[config.mk]
export PLATFORM = ihp-sg13g2
export DESIGN_NAME = operand_loader
export DESIGN_NICKNAME = d
export VERILOG_FILES = /design/src/rtl/operand_loader.sv
export SDC_FILE = /design/constraint.sdc
export NUM_CORES = 1
export LEC_CHECK = 0
export BUFFER_PORTS_ARGS = -buffer_cell sg13g2_buf_2
export CAP_MARGIN = 40
export CORE_MARGIN = 25
export CORE_UTILIZATION = 50
export CTS_CLUSTER_DIAMETER = 40
export CTS_CLUSTER_SIZE = 5
export DETAILED_ROUTE_END_ITERATION = 7
export GPL_TIMING_DRIVEN = 0
export HOLD_SLACK_MARGIN = 0.03
export PLACE_DENSITY = 0.75
export SYNTH_ARGS = -nofsm -noshare
export SYNTH_HDL_FRONTEND = slang
export SYNTH_SLANG_ARGS = --single-unit
[constraint.sdc]
create_clock -name clk -period 1.6 [get_ports clk]
set_input_delay 0.32 -clock clk [delete_from_list [all_inputs] [get_ports clk]]
set_output_delay 0.32 -clock clk [all_outputs]
set_load 0.02 [all_outputs]
[src/rtl/operand_loader.sv]
// operand_loader: button-driven operand entry sequencer.
// Two raw pushbuttons are synchronized, debounced and edge-detected; the
// resulting one-cycle press events step a four-state FSM that captures
// operand A, operand B and the opcode from the switch bus in turn.
module operand_loader #(
  parameter int DEBOUNCE_CYCLES = 20000
) (
  input  logic        clk,
  input  logic        rst_n,
  input  logic [31:0] sw,
  input  logic        btn_next,
  input  logic        btn_clear,
  output logic [31:0] operand_a,
  output logic [31:0] operand_b,
  output logic [3:0]  op,
  output logic [1:0]  stage,
  output logic        ready,
  output logic        load_pulse
);

  localparam int CW = (DEBOUNCE_CYCLES > 1) ? $clog2(DEBOUNCE_CYCLES) : 1;
  localparam logic [CW-1:0] CNT_MAX = CW'(DEBOUNCE_CYCLES - 1);

  // Index 0 is the "next" button, index 1 the "clear" button.
  localparam int NEXT_IDX  = 0;
  localparam int CLEAR_IDX = 1;

  typedef enum logic [1:0] {
    LOAD_A  = 2'd0,
    LOAD_B  = 2'd1,
    LOAD_OP = 2'd2,
    READY   = 2'd3
  } state_e;

  logic [1:0]    btn_raw;
  logic [1:0]    sync1_q, sync2_q;
  logic [1:0]    db_q, db_dly_q;
  logic [CW-1:0] cnt_q [2];
  logic [1:0]    press;

  state_e        state_q, state_d;
  logic [31:0]   operand_a_q, operand_a_d;
  logic [31:0]   operand_b_q, operand_b_d;
  logic [3:0]    op_q, op_d;
  logic          ready_q;
  logic          load_pulse_q, load_pulse_d;

  assign btn_raw = {btn_clear, btn_next};

  // Synchronize, debounce and delay both buttons; reset restarts debouncing.
  // NOTE: sequential state uses non-blocking assignments only, so every
  // register in this block samples the values from before the edge.
  always_ff @(posedge clk) begin
    if (!rst_n) begin
      sync1_q  <= '0;
      sync2_q  <= '0;
      db_q     <= '0;
      db_dly_q <= '0;
      for (int i = 0; i < 2; i++) cnt_q[i] <= '0;
    end else begin
      sync1_q  <= btn_raw;
      sync2_q  <= sync1_q;
      db_dly_q <= db_q;
      for (int i = 0; i < 2; i++) begin
        if (sync2_q[i] == db_q[i]) begin
          cnt_q[i] <= '0;
        end else if (cnt_q[i] == CNT_MAX) begin
          db_q[i]  <= sync2_q[i];
          cnt_q[i] <= '0;
        end else begin
          cnt_q[i] <= cnt_q[i] + CW'(1);
        end
      end
    end
  end

  // One-cycle event on each debounced rising edge; releases are ignored.
  assign press = db_q & ~db_dly_q;

  // Next-state and capture logic; clear overrides next in the same cycle.
  // NOTE: every signal driven here gets a default first, so no path can
  // leave it unassigned and infer a latch.
  always_comb begin
    state_d      = state_q;
    operand_a_d  = operand_a_q;
    operand_b_d  = operand_b_q;
    op_d         = op_q;
    load_pulse_d = 1'b0;
    if (press[CLEAR_IDX]) begin
      state_d     = LOAD_A;
      operand_a_d = '0;
      operand_b_d = '0;
      op_d        = '0;
    end else if (press[NEXT_IDX]) begin
      case (state_q)
        LOAD_A: begin
          operand_a_d  = sw;
          load_pulse_d = 1'b1;
          state_d      = LOAD_B;
        end
        LOAD_B: begin
          operand_b_d  = sw;
          load_pulse_d = 1'b1;
          state_d      = LOAD_OP;
        end
        LOAD_OP: begin
          op_d         = sw[31:28];
          load_pulse_d = 1'b1;
          state_d      = READY;
        end
        READY:   state_d = LOAD_A;
        default: state_d = LOAD_A;
      endcase
    end
  end

  // FSM state, captured operands and registered status outputs.
  always_ff @(posedge clk) begin
    if (!rst_n) begin
      state_q      <= LOAD_A;
      operand_a_q  <= '0;
      operand_b_q  <= '0;
      op_q         <= '0;
      ready_q      <= 1'b0;
      load_pulse_q <= 1'b0;
    end else begin
      state_q      <= state_d;
      operand_a_q  <= operand_a_d;
      operand_b_q  <= operand_b_d;
      op_q         <= op_d;
      ready_q      <= (state_d == READY);
      load_pulse_q <= load_pulse_d;
    end
  end

  assign operand_a  = operand_a_q;
  assign operand_b  = operand_b_q;
  assign op         = op_q;
  assign stage      = state_q;
  assign ready      = ready_q;
  assign load_pulse = load_pulse_q;

endmodule

Word-level counts from Yosys, hierarchy flattened

Memories as Yosys holds them, arrays and structs flattened.
Index checks and enable logic that the tools add are counted.

Register bits after elaboration: 80
Bits in writable memories: 30
Input port bits: 36
Output and inout bits: 72
Word-level logic and storage cells: 76
Memories: 1

Add/sub/neg operators: 2
Equality and inequality tests: 8
Mux-type cells: 33
Bitwise operators: 12
Reduce and logical (&&, ||, !) cells: 9

Memories:

| name  | depth | bits a word | rd ports | clocked after memory_dff | wr ports | line | source |
|---|---|---|---|---|---|---|---|
| cnt_q | 2     | 15          | 2        | 0                        | 2        | 38   | `logic [CW-1:0] cnt_q [2];` |

Operators by type and width:

| cell                                                            | number |
|---|---|
| 15-bit 2-to-1 mux                                               | 6 |
| 15-bit by 1-bit adder with 15-bit output, second input constant | 2 |
| 15-bit == test, second input constant                           | 2 |
| 1-bit 2-to-1 mux                                                | 24 |
| 2-bit AND reduction                                             | 5 |
| 2-bit one-hot mux with 4 select lines                           | 1 |
| 2-bit == test, second input constant                            | 3 |
| 1-bit OR                                                        | 6 |
| 3-bit OR reduction                                              | 2 |
| 2-bit 2-to-1 mux                                                | 2 |
| 1-bit inverter                                                  | 4 |
| 2-bit AND                                                       | 1 |
| 1-bit == test                                                   | 2 |
| 2-bit by 1-bit == test with 1-bit output, second input constant | 1 |
| 2-bit logical NOT                                               | 1 |
| 2-bit inverter                                                  | 1 |
| 2-bit OR reduction                                              | 1 |

Logic depth before layout (Yosys ltp)

Gate-level depths: netlist (run 1).

Word-level depth: 7
Mapped depth: 6
Depth with buffers taken out: 4

Worst setup path before layout (run 1)

No wires, ideal clock.

Kind: flip-flop to flip-flop
Start point: register state_q[0], in the netlist stage[0]
End point: register operand_b_q[0], in the netlist operand_b[0]
Library setup time: 0.126 ns
Arrival time: 0.846 ns
Required time: 1.474 ns
Setup slack: 0.628 ns
Stages on the path, launching flop included: 6
Buffers on the path: 1
Period minus slack after synthesis: 0.972 ns
Cell sequence: dfrbpq_1 > inv_1 > nor3_2 > buf_8 > nand2_1 > a21oi_1

Cells in the longest elaborated chain, start to end: 2

Ends and longest elaborated chain:

| what                                     | line | source |
|---|---|---|
| start: declaration                       | 41   | `state_e state_q, state_d;` |
| start signal: assignment                 | 127  | `state_q <= state_d;` |
| 2-bit by 1-bit == test with 1-bit output | 95   | `case (state_q)` |
| 2-bit AND reduction (no line)            | --   |  |
| end signal: assignment                   | 129  | `operand_b_q <= operand_b_d;` |
| end: declaration                         | 43   | `logic [31:0] operand_b_q, operand_b_d;` |

No other way between the ends.
A chain may end at the register's enable or synchronous reset.

==> results of run 1 <==
area by class of cell:
type / instances / area (um^2)
timing repair buffer: 130 / 1138
fill: 865 / 5839
clock buffer: 17 / 391.9
tie: 110 / 798.3
buffer: 28 / 364.7
multi-input combinational: 343 / 3130
inverter: 5 / 27.22
sequential: 110 / 5389
clock inverter: 2 / 10.89
critical path, cell delays in order, from the launching register on:
cell,delay (ns)
dfrbpq_1,0.24
nand4_1,0.12
buf_4,0.11
buf_1,0.14
nor4_2,0.16
a21o_2,0.19
buf_8,0.09
buf_1,0.17
nor2_1,0.08
sequential cells by signal, indices dropped and copies added (netlist names):
register / count
operand_b: 32
load_pulse: 1
sync2_q: 2
cnt_q: 30
operand_a: 32
db_dly_q: 2
stage: 2
ready: 1
db_q: 2
op: 4
sync1_q: 2
placed cells by master (no fill, tap or decap), types with 2 or more instances in the layout:
cell type / count
a21o_2: 2
nand4_1: 7
nor3_2: 2
mux2_1: 6
and4_1: 2
buf_4: 3
dfrbpq_1: 110
nor2_1: 33
buf_8: 24
inv_1: 7
nand3_1: 10
nand2b_1: 4
o21ai_1: 2
and2_1: 12
nor2b_1: 5
xnor2_1: 19
tiehi: 110
buf_1: 32
nand2_1: 141
nor4_1: 11
buf_2: 116
a21oi_1: 66
xor2_1: 12
nor3_1: 3
nor4_2: 2
metrics by stage:
step | cell area [um^2] | power, mW | std cells | hold slack [ns]
2_1_floorplan | 9709 | 3.814 | 596 | 0.2490
3_3_place_gp | 10680 | 3.860 | 703 | 0.2503
3_5_place_dp | 10850 | 3.866 | 726 | 0.2508
4_1_cts | 11250 | 5.230 | 745 | 0.1217
5_1_grt | 11250 | 5.361 | 745 | 0.1050
6_report | 11250 | 5.202 | 745 | 0.1400
worst min path at each step:
stage | startpoint | end | cells past startpoint | slack [ns]
floorplan | sync1_q[0] | sync2_q[0] | 1 | 0.25
global placement | sync1_q[1] | sync2_q[1] | 1 | 0.25
detailed placement | sync1_q[0] | sync2_q[0] | 1 | 0.25
CTS | btn_next | sync1_q[0] | 2 | 0.12
global route | btn_next | sync1_q[0] | 2 | 0.10
finish | btn_next | sync1_q[0] | 2 | 0.14
logic make-up (layout without fill, tap and decap cells):
| group | Yosys count | count (layout) | share of synthesized area |
|---|---|---|---|
| other | 1 | 110 | 0.0008138 |
| and+or+nand+nor | 236 | 236 | 0.2159 |
| DFF | 110 | 110 | 0.6043 |
| AOI/OAI and AO/OA | 70 | 70 | 0.07243 |
| muxes | 6 | 6 | 0.01221 |
| xor gates and xnor gates | 31 | 31 | 0.05046 |
| buffers and inverters | 33 | 182 | 0.04395 |
per-layer routing:
metal   share of wire  GRT usage  up-vias
Metal4          0.020          0        0
Metal3           0.42     0.1049       47
Metal2           0.56     0.1866     1678
Metal1              -          -     2096
Metal5              0          0        -
power breakdown:
part / switching, mW / total (mW) / internal, mW
Clock: 0.615 / 1.37 / 0.758
Combinational: 0.0717 / 0.106 / 0.0345
Sequential: 0.00223 / 3.72 / 3.72
==> impl_metrics.py, run 1 <==
metrics = {
    "synth": {
        "ys_seq_elements": 110,
        "seq_area_frac_synth": 0.6043,
        "synthTopCellsByCount": "nand2_1 (141), dfrbpq_1 (110), a21oi_1 (66), nor2_1 (33), xnor2_1 (19)",
        "synthMostInstantiatedCell": "nand2_1",
        "avgSynthCellArea_um2": 18.31,
        "synthDominantCellAreaShare": 0.6043,
        "synth_flop_cell": "dfrbpq_1",
        "synth_top_cell_by_area": "dfrbpq_1",
        "yosysWarnings": 1,
        "synth_area_um2": 8918,
        "synth_area_leaders": "dfrbpq_1 (60%), nand2_1 (11%), a21oi_1 (6.7%)",
        "syn_inst": 487,
        "yosysUniqueCellTypes": 29,
    },
    "power_and_ir_drop": {
        "leakage_nw": 415.9,
        "power_density_nw_per_um2": 462.4,
        "irDropWorstVdd_mv": 5.371,
    },
    "drt": {
        "vias_per_cell": 5.129,
        "wl_metal3_um": 7173,
        "drtAntennaViolNets": 0,
        "via_count": 3821,
        "dr.pass1.iters": 4,
        "routed_wl_um": 17270,
        "wl_metal2_um": 9741,
        "drt_iter0_markers": 162,
        "dr_wl_metal4_um": 354,
        "routedWlPerCell_um": 23.18,
        "drc_errors": 0,
    },
    "critical_path": {
        "cp_max_fo": 8,
        "cp.required_ns": 1.81,
        "worstReg2RegEnd": "cnt_q[0][9]",
        "reg2reg_slack_ns": 0.19,
        "crit_arrival_ns": 1.62,
        "path_class": "reg2reg",
        "cp-startpoint": "cnt_q[0][0]",
        "end_kind": "register",
        "crit_end": "cnt_q[0][9]",
        "reg2reg_from": "cnt_q[0][0]",
        "rr_worst_depth": 8,
        "cp-start-kind": "register",
    },
    "outcome": {
        "status": "finished with violations",
        "failed_checks": "fanout limit",
    },
    "floorplan": {
        "n_tap_cell": 0,
        "die_y_um": 183.6,
        "io_pins": 108,
        "coreArea_um2": 17090,
        "die_w_um": 183.6,
        "initial_core_util": 0.5219,
        "rows": 34,
        "die_area_um2": 33690,
    },
    "global_route": {
        "grt_pass1_vias": 3999,
        "grt_pass1_wl_um": 26860,
        "antenna_found_initial": 0,
        "overflow": 0,
        "grt_max_degree": 17,
        "grtUsageTotal": 0.07060,
    },
    "sta": {
        "layout_min_cycle_time_ns": 1.411,
        "rsz0062_at_grt": "false",
        "skew_ns": 0.006846,
        "fin_ws_ns": 0.1885,
        "drv_fanout": 1,
        "worst_pin_slew_ns": 0.3450,
        "slew_headroom": 0.8624,
        "setup_tns_ns": 0,
        "hold_viol": 0,
        "slew_viol_final": 0,
        "setup_viol": 0,
        "post-route-period-util": 0.8822,
        "max_freq_ghz": 0.7085,
    },
    "clock_tree": {
        "cts.sinks": 110,
        "cts_setup_buffers": 0,
        "clk_latency_ns": 0.34,
        "tritoncts": "done",
        "clock_path_buffers": 2,
        "clkTransAtPathRegs_ns": 0.03,
        "holdBufCountCts": 0,
        "clockRootBuffer": "buf_4",
        "cts-resized-gates": 0,
        "h-tree-depth": 4,
        "cts_made_buffers": 17,
    },
    "cells_and_area": {
        "final_layout_size_suffix_gt1_frac": 0.2027,
        "finish.utilization": 0.6583,
        "antenna_cells": 0,
        "syn_to_final_growth_pct": 26.14,
        "fin_nets": 781,
    },
    "placed_design": {
        "place_hpwl_um": 14320,
        "place.port_buffers": 107,
        "gp_congestion": 0.5620,
        "pre_cts_slack_ns": 0.1862,
    },
    "worst_hold_path": {
        "hp-class": "in2reg",
    },
    "run": {
        "maxCapViolations": 0,
    },
}
(Power assumes the default switching activity.)
==> run 2, diff against run 1 <==
--- a/config.mk
+++ b/config.mk
@@ -15,6 +15,7 @@
 export GPL_TIMING_DRIVEN = 0
 export HOLD_SLACK_MARGIN = 0.03
 export PLACE_DENSITY = 0.75
+export SKIP_CTS_REPAIR_TIMING = 1
 export SYNTH_ARGS = -nofsm -noshare
 export SYNTH_HDL_FRONTEND = slang
 export SYNTH_SLANG_ARGS = --single-unit
==> constraint.sdc (replaced) <==
create_clock -name clk -period 1.6 [get_ports clk]
set_input_delay 0.08 -clock clk [delete_from_list [all_inputs] [get_ports clk]]
set_output_delay 0.08 -clock clk [all_outputs]
set_load 0.02 [all_outputs]
==> run 2 against run 1 <==
Against the previous run: the flow still finishes with violations (fanout limit); clock power is essentially flat; wire length increased by 5.4%; sequential share of layout area is 2.3 points lower; setup slack improved by 0.0046 ns; sequential power is essentially flat; combinational power is 52% higher; non-clock buffer count grew 35; clock skew hardly changed; cell count rose by 4.7%; critical path type unchanged; largest cell class unchanged; largest power group unchanged.
==> impl_metrics.py, run 2 (synthesized netlist as in run 1, its figures left out) <==
metrics = {
    "placed_design": {
        "dp_cells": 726,
        "place_hpwl_um": 14320,
        "gp_congestion": 0.5620,
        "pre_cts_slack_ns": 0.1871,
        "place.port_buffers": 107,
    },
    "global_route": {
        "grtUsagemetal4": 0,
        "grt_pass1_wl_um": 26860,
        "grt_pass1_vias": 3999,
        "groute.layer.metal2.usage": 0.1866,
        "grtUsageTotal": 0.07060,
        "grt_use_metal3": 0.1049,
        "antenna_found_initial": 0,
        "overflow": 0,
        "grt_busiest_layer": "Metal2",
        "grt_max_degree": 17,
    },
    "outcome": {
        "failed_checks": "fanout limit",
        "status": "finished with violations",
    },
    "floorplan": {
        "n_tap_cell": 0,
        "initial_core_util": 0.5219,
        "die_w_um": 183.6,
        "die_y_um": 183.6,
        "rows": 34,
        "coreArea_um2": 17090,
        "io_pins": 108,
        "die_area_um2": 33690,
    },
    "power_and_ir_drop": {
        "internal_power_mw": 4.558,
        "clkPwrFrac": 0.262,
        "swShare": 0.1334,
        "power_density_nw_per_um2": 445.0,
        "pwr-share-seq": 0.708,
        "p_switching_mw": 0.7015,
        "p_comb_frac": 0.031,
        "irDropWorstVdd_mv": 5.370,
        "leakage_nw": 398.3,
        "power_mw": 5.260,
    },
    "critical_path": {
        "crit_arrival_ns": 1.62,
        "end_kind": "register",
        "cp_max_fo": 8,
        "cp.required_ns": 1.81,
        "worst_path_most_repeated_cell": "buf_1",
        "path_class": "reg2reg",
        "cp_cell_sequence": "nand4_1, buf_4, buf_1, nor4_2, a21o_2, buf_8, buf_1, nor2_1",
        "slowest_delay_ns": 0.24,
        "crit_slowest_cell": "dfrbpq_1",
        "cp-startpoint": "cnt_q[0][0]",
        "reg2reg_from": "cnt_q[0][0]",
        "cp-start-kind": "register",
    },
    "sta": {
        "max_freq_ghz": 0.7108,
        "hold_viol": 0,
        "setup_tns_ns": 0,
        "skew_ns": 0.006418,
        "rsz0062_at_grt": "false",
        "worst_pin_slew_ns": 0.3382,
        "fin_ws_ns": 0.1931,
        "slew_viol_final": 0,
        "layout_min_cycle_time_ns": 1.407,
        "slew_headroom": 0.8651,
        "drv_fanout": 1,
        "post-route-period-util": 0.8793,
        "setup_viol": 0,
    },
    "drt": {
        "via_count": 4027,
        "dr.pass1.iters": 4,
        "routedWlPerCell_um": 23.33,
        "vias_per_cell": 5.163,
        "drtAntennaViolNets": 0,
        "drt_iter0_markers": 242,
        "routed_wl_um": 18200,
        "drc_errors": 0,
    },
    "cells_and_area": {
        "final_layout_size_suffix_gt1_frac": 0.1936,
        "stdcell_count": 780,
        "syn_to_final_growth_pct": 32.55,
        "num-fill-cells": 800,
        "fin_nets": 816,
        "final_cell_mix": "nand2_1 (141), buf_2 (116), dfrbpq_1 (110), tiehi (110), a21oi_1 (66)",
        "antenna_cells": 0,
        "finish.utilization": 0.6918,
        "final_common_cell": "nand2_1",
    },
    "clock_tree": {
        "clock_path_buffers": 2,
        "cts_made_buffers": 17,
        "clockRootBuffer": "buf_4",
        "clkTransAtPathRegs_ns": 0.03,
        "cts.sinks": 110,
        "clk_latency_ns": 0.33,
        "h-tree-depth": 4,
        "tritoncts": "done",
    },
    "run": {
        "maxCapViolations": 0,
    },
    "worst_hold_path": {
        "hp-class": "reg2reg",
        "hold_start": "sync1_q[0]",
    },
}
[run 2: cell types whose count changed in the layout (fill, tap and decap cells not counted)]
cell,before,now
dlygate4sd3_1,0,35
[run 2: path summary, 6_finish.rpt]
path                  to  slack [ns]  cells past startpoint
max          cnt_q[0][9]        0.19                      8
min           sync2_q[0]        0.26                      1
max reg2reg  cnt_q[0][9]        0.19                      8
min reg2reg   sync2_q[0]        0.26                      1
[run 2: cell type report]
| class | instances | area [um^2] | area share |
|---|---|---|---|
| plain buffers | 28 | 364.7 | 0.03085 |
| clock buffers | 17 | 391.9 | 0.03315 |
| multi-input cells | 343 | 3130 | 0.2648 |
| flip-flops and latches | 110 | 5389 | 0.4559 |
| repair buffers | 165 | 1709 | 0.1446 |
| tie cells | 110 | 798.3 | 0.06754 |
| inverters | 5 | 27.22 | 0.002302 |
| clock inverters | 2 | 10.89 | 0.0009210 |
[run 2: critical path: cells and delay by family (launching register included)]
family / cells / cell delay (ns)
DFF: 1 / 0.24
AOI/OAI and AO/OA: 1 / 0.19
buffers and inverters: 4 / 0.51
and+or+nand+nor: 3 / 0.36
[run 2: power groups by stage]
stage                     Combinational (mW)  Clock, mW  Sequential (mW)
final                                  0.161       1.38             3.72
after global placement                0.0955          0             3.76
after detailed placement               0.102          0             3.76
after global routing                   0.179       1.52             3.72
after CTS                              0.102       1.41             3.72
after floorplan                       0.0499          0             3.76
[run 2: stage by stage]
stage                     area, um^2  hold slack [ns]
after global placement         10680           0.2357
after CTS                      11250          -0.1183
final                          11820           0.2603
after floorplan                 9709           0.1713
after detailed placement       10850           0.2364
after global routing           11820           0.2453
[run 2: per-layer routing]
metal   routed length (um)  up-vias
Metal5                   0        -
Metal4                 559        0
Metal3                7342       78
Metal2               10290     1784
Metal1                   -     2165
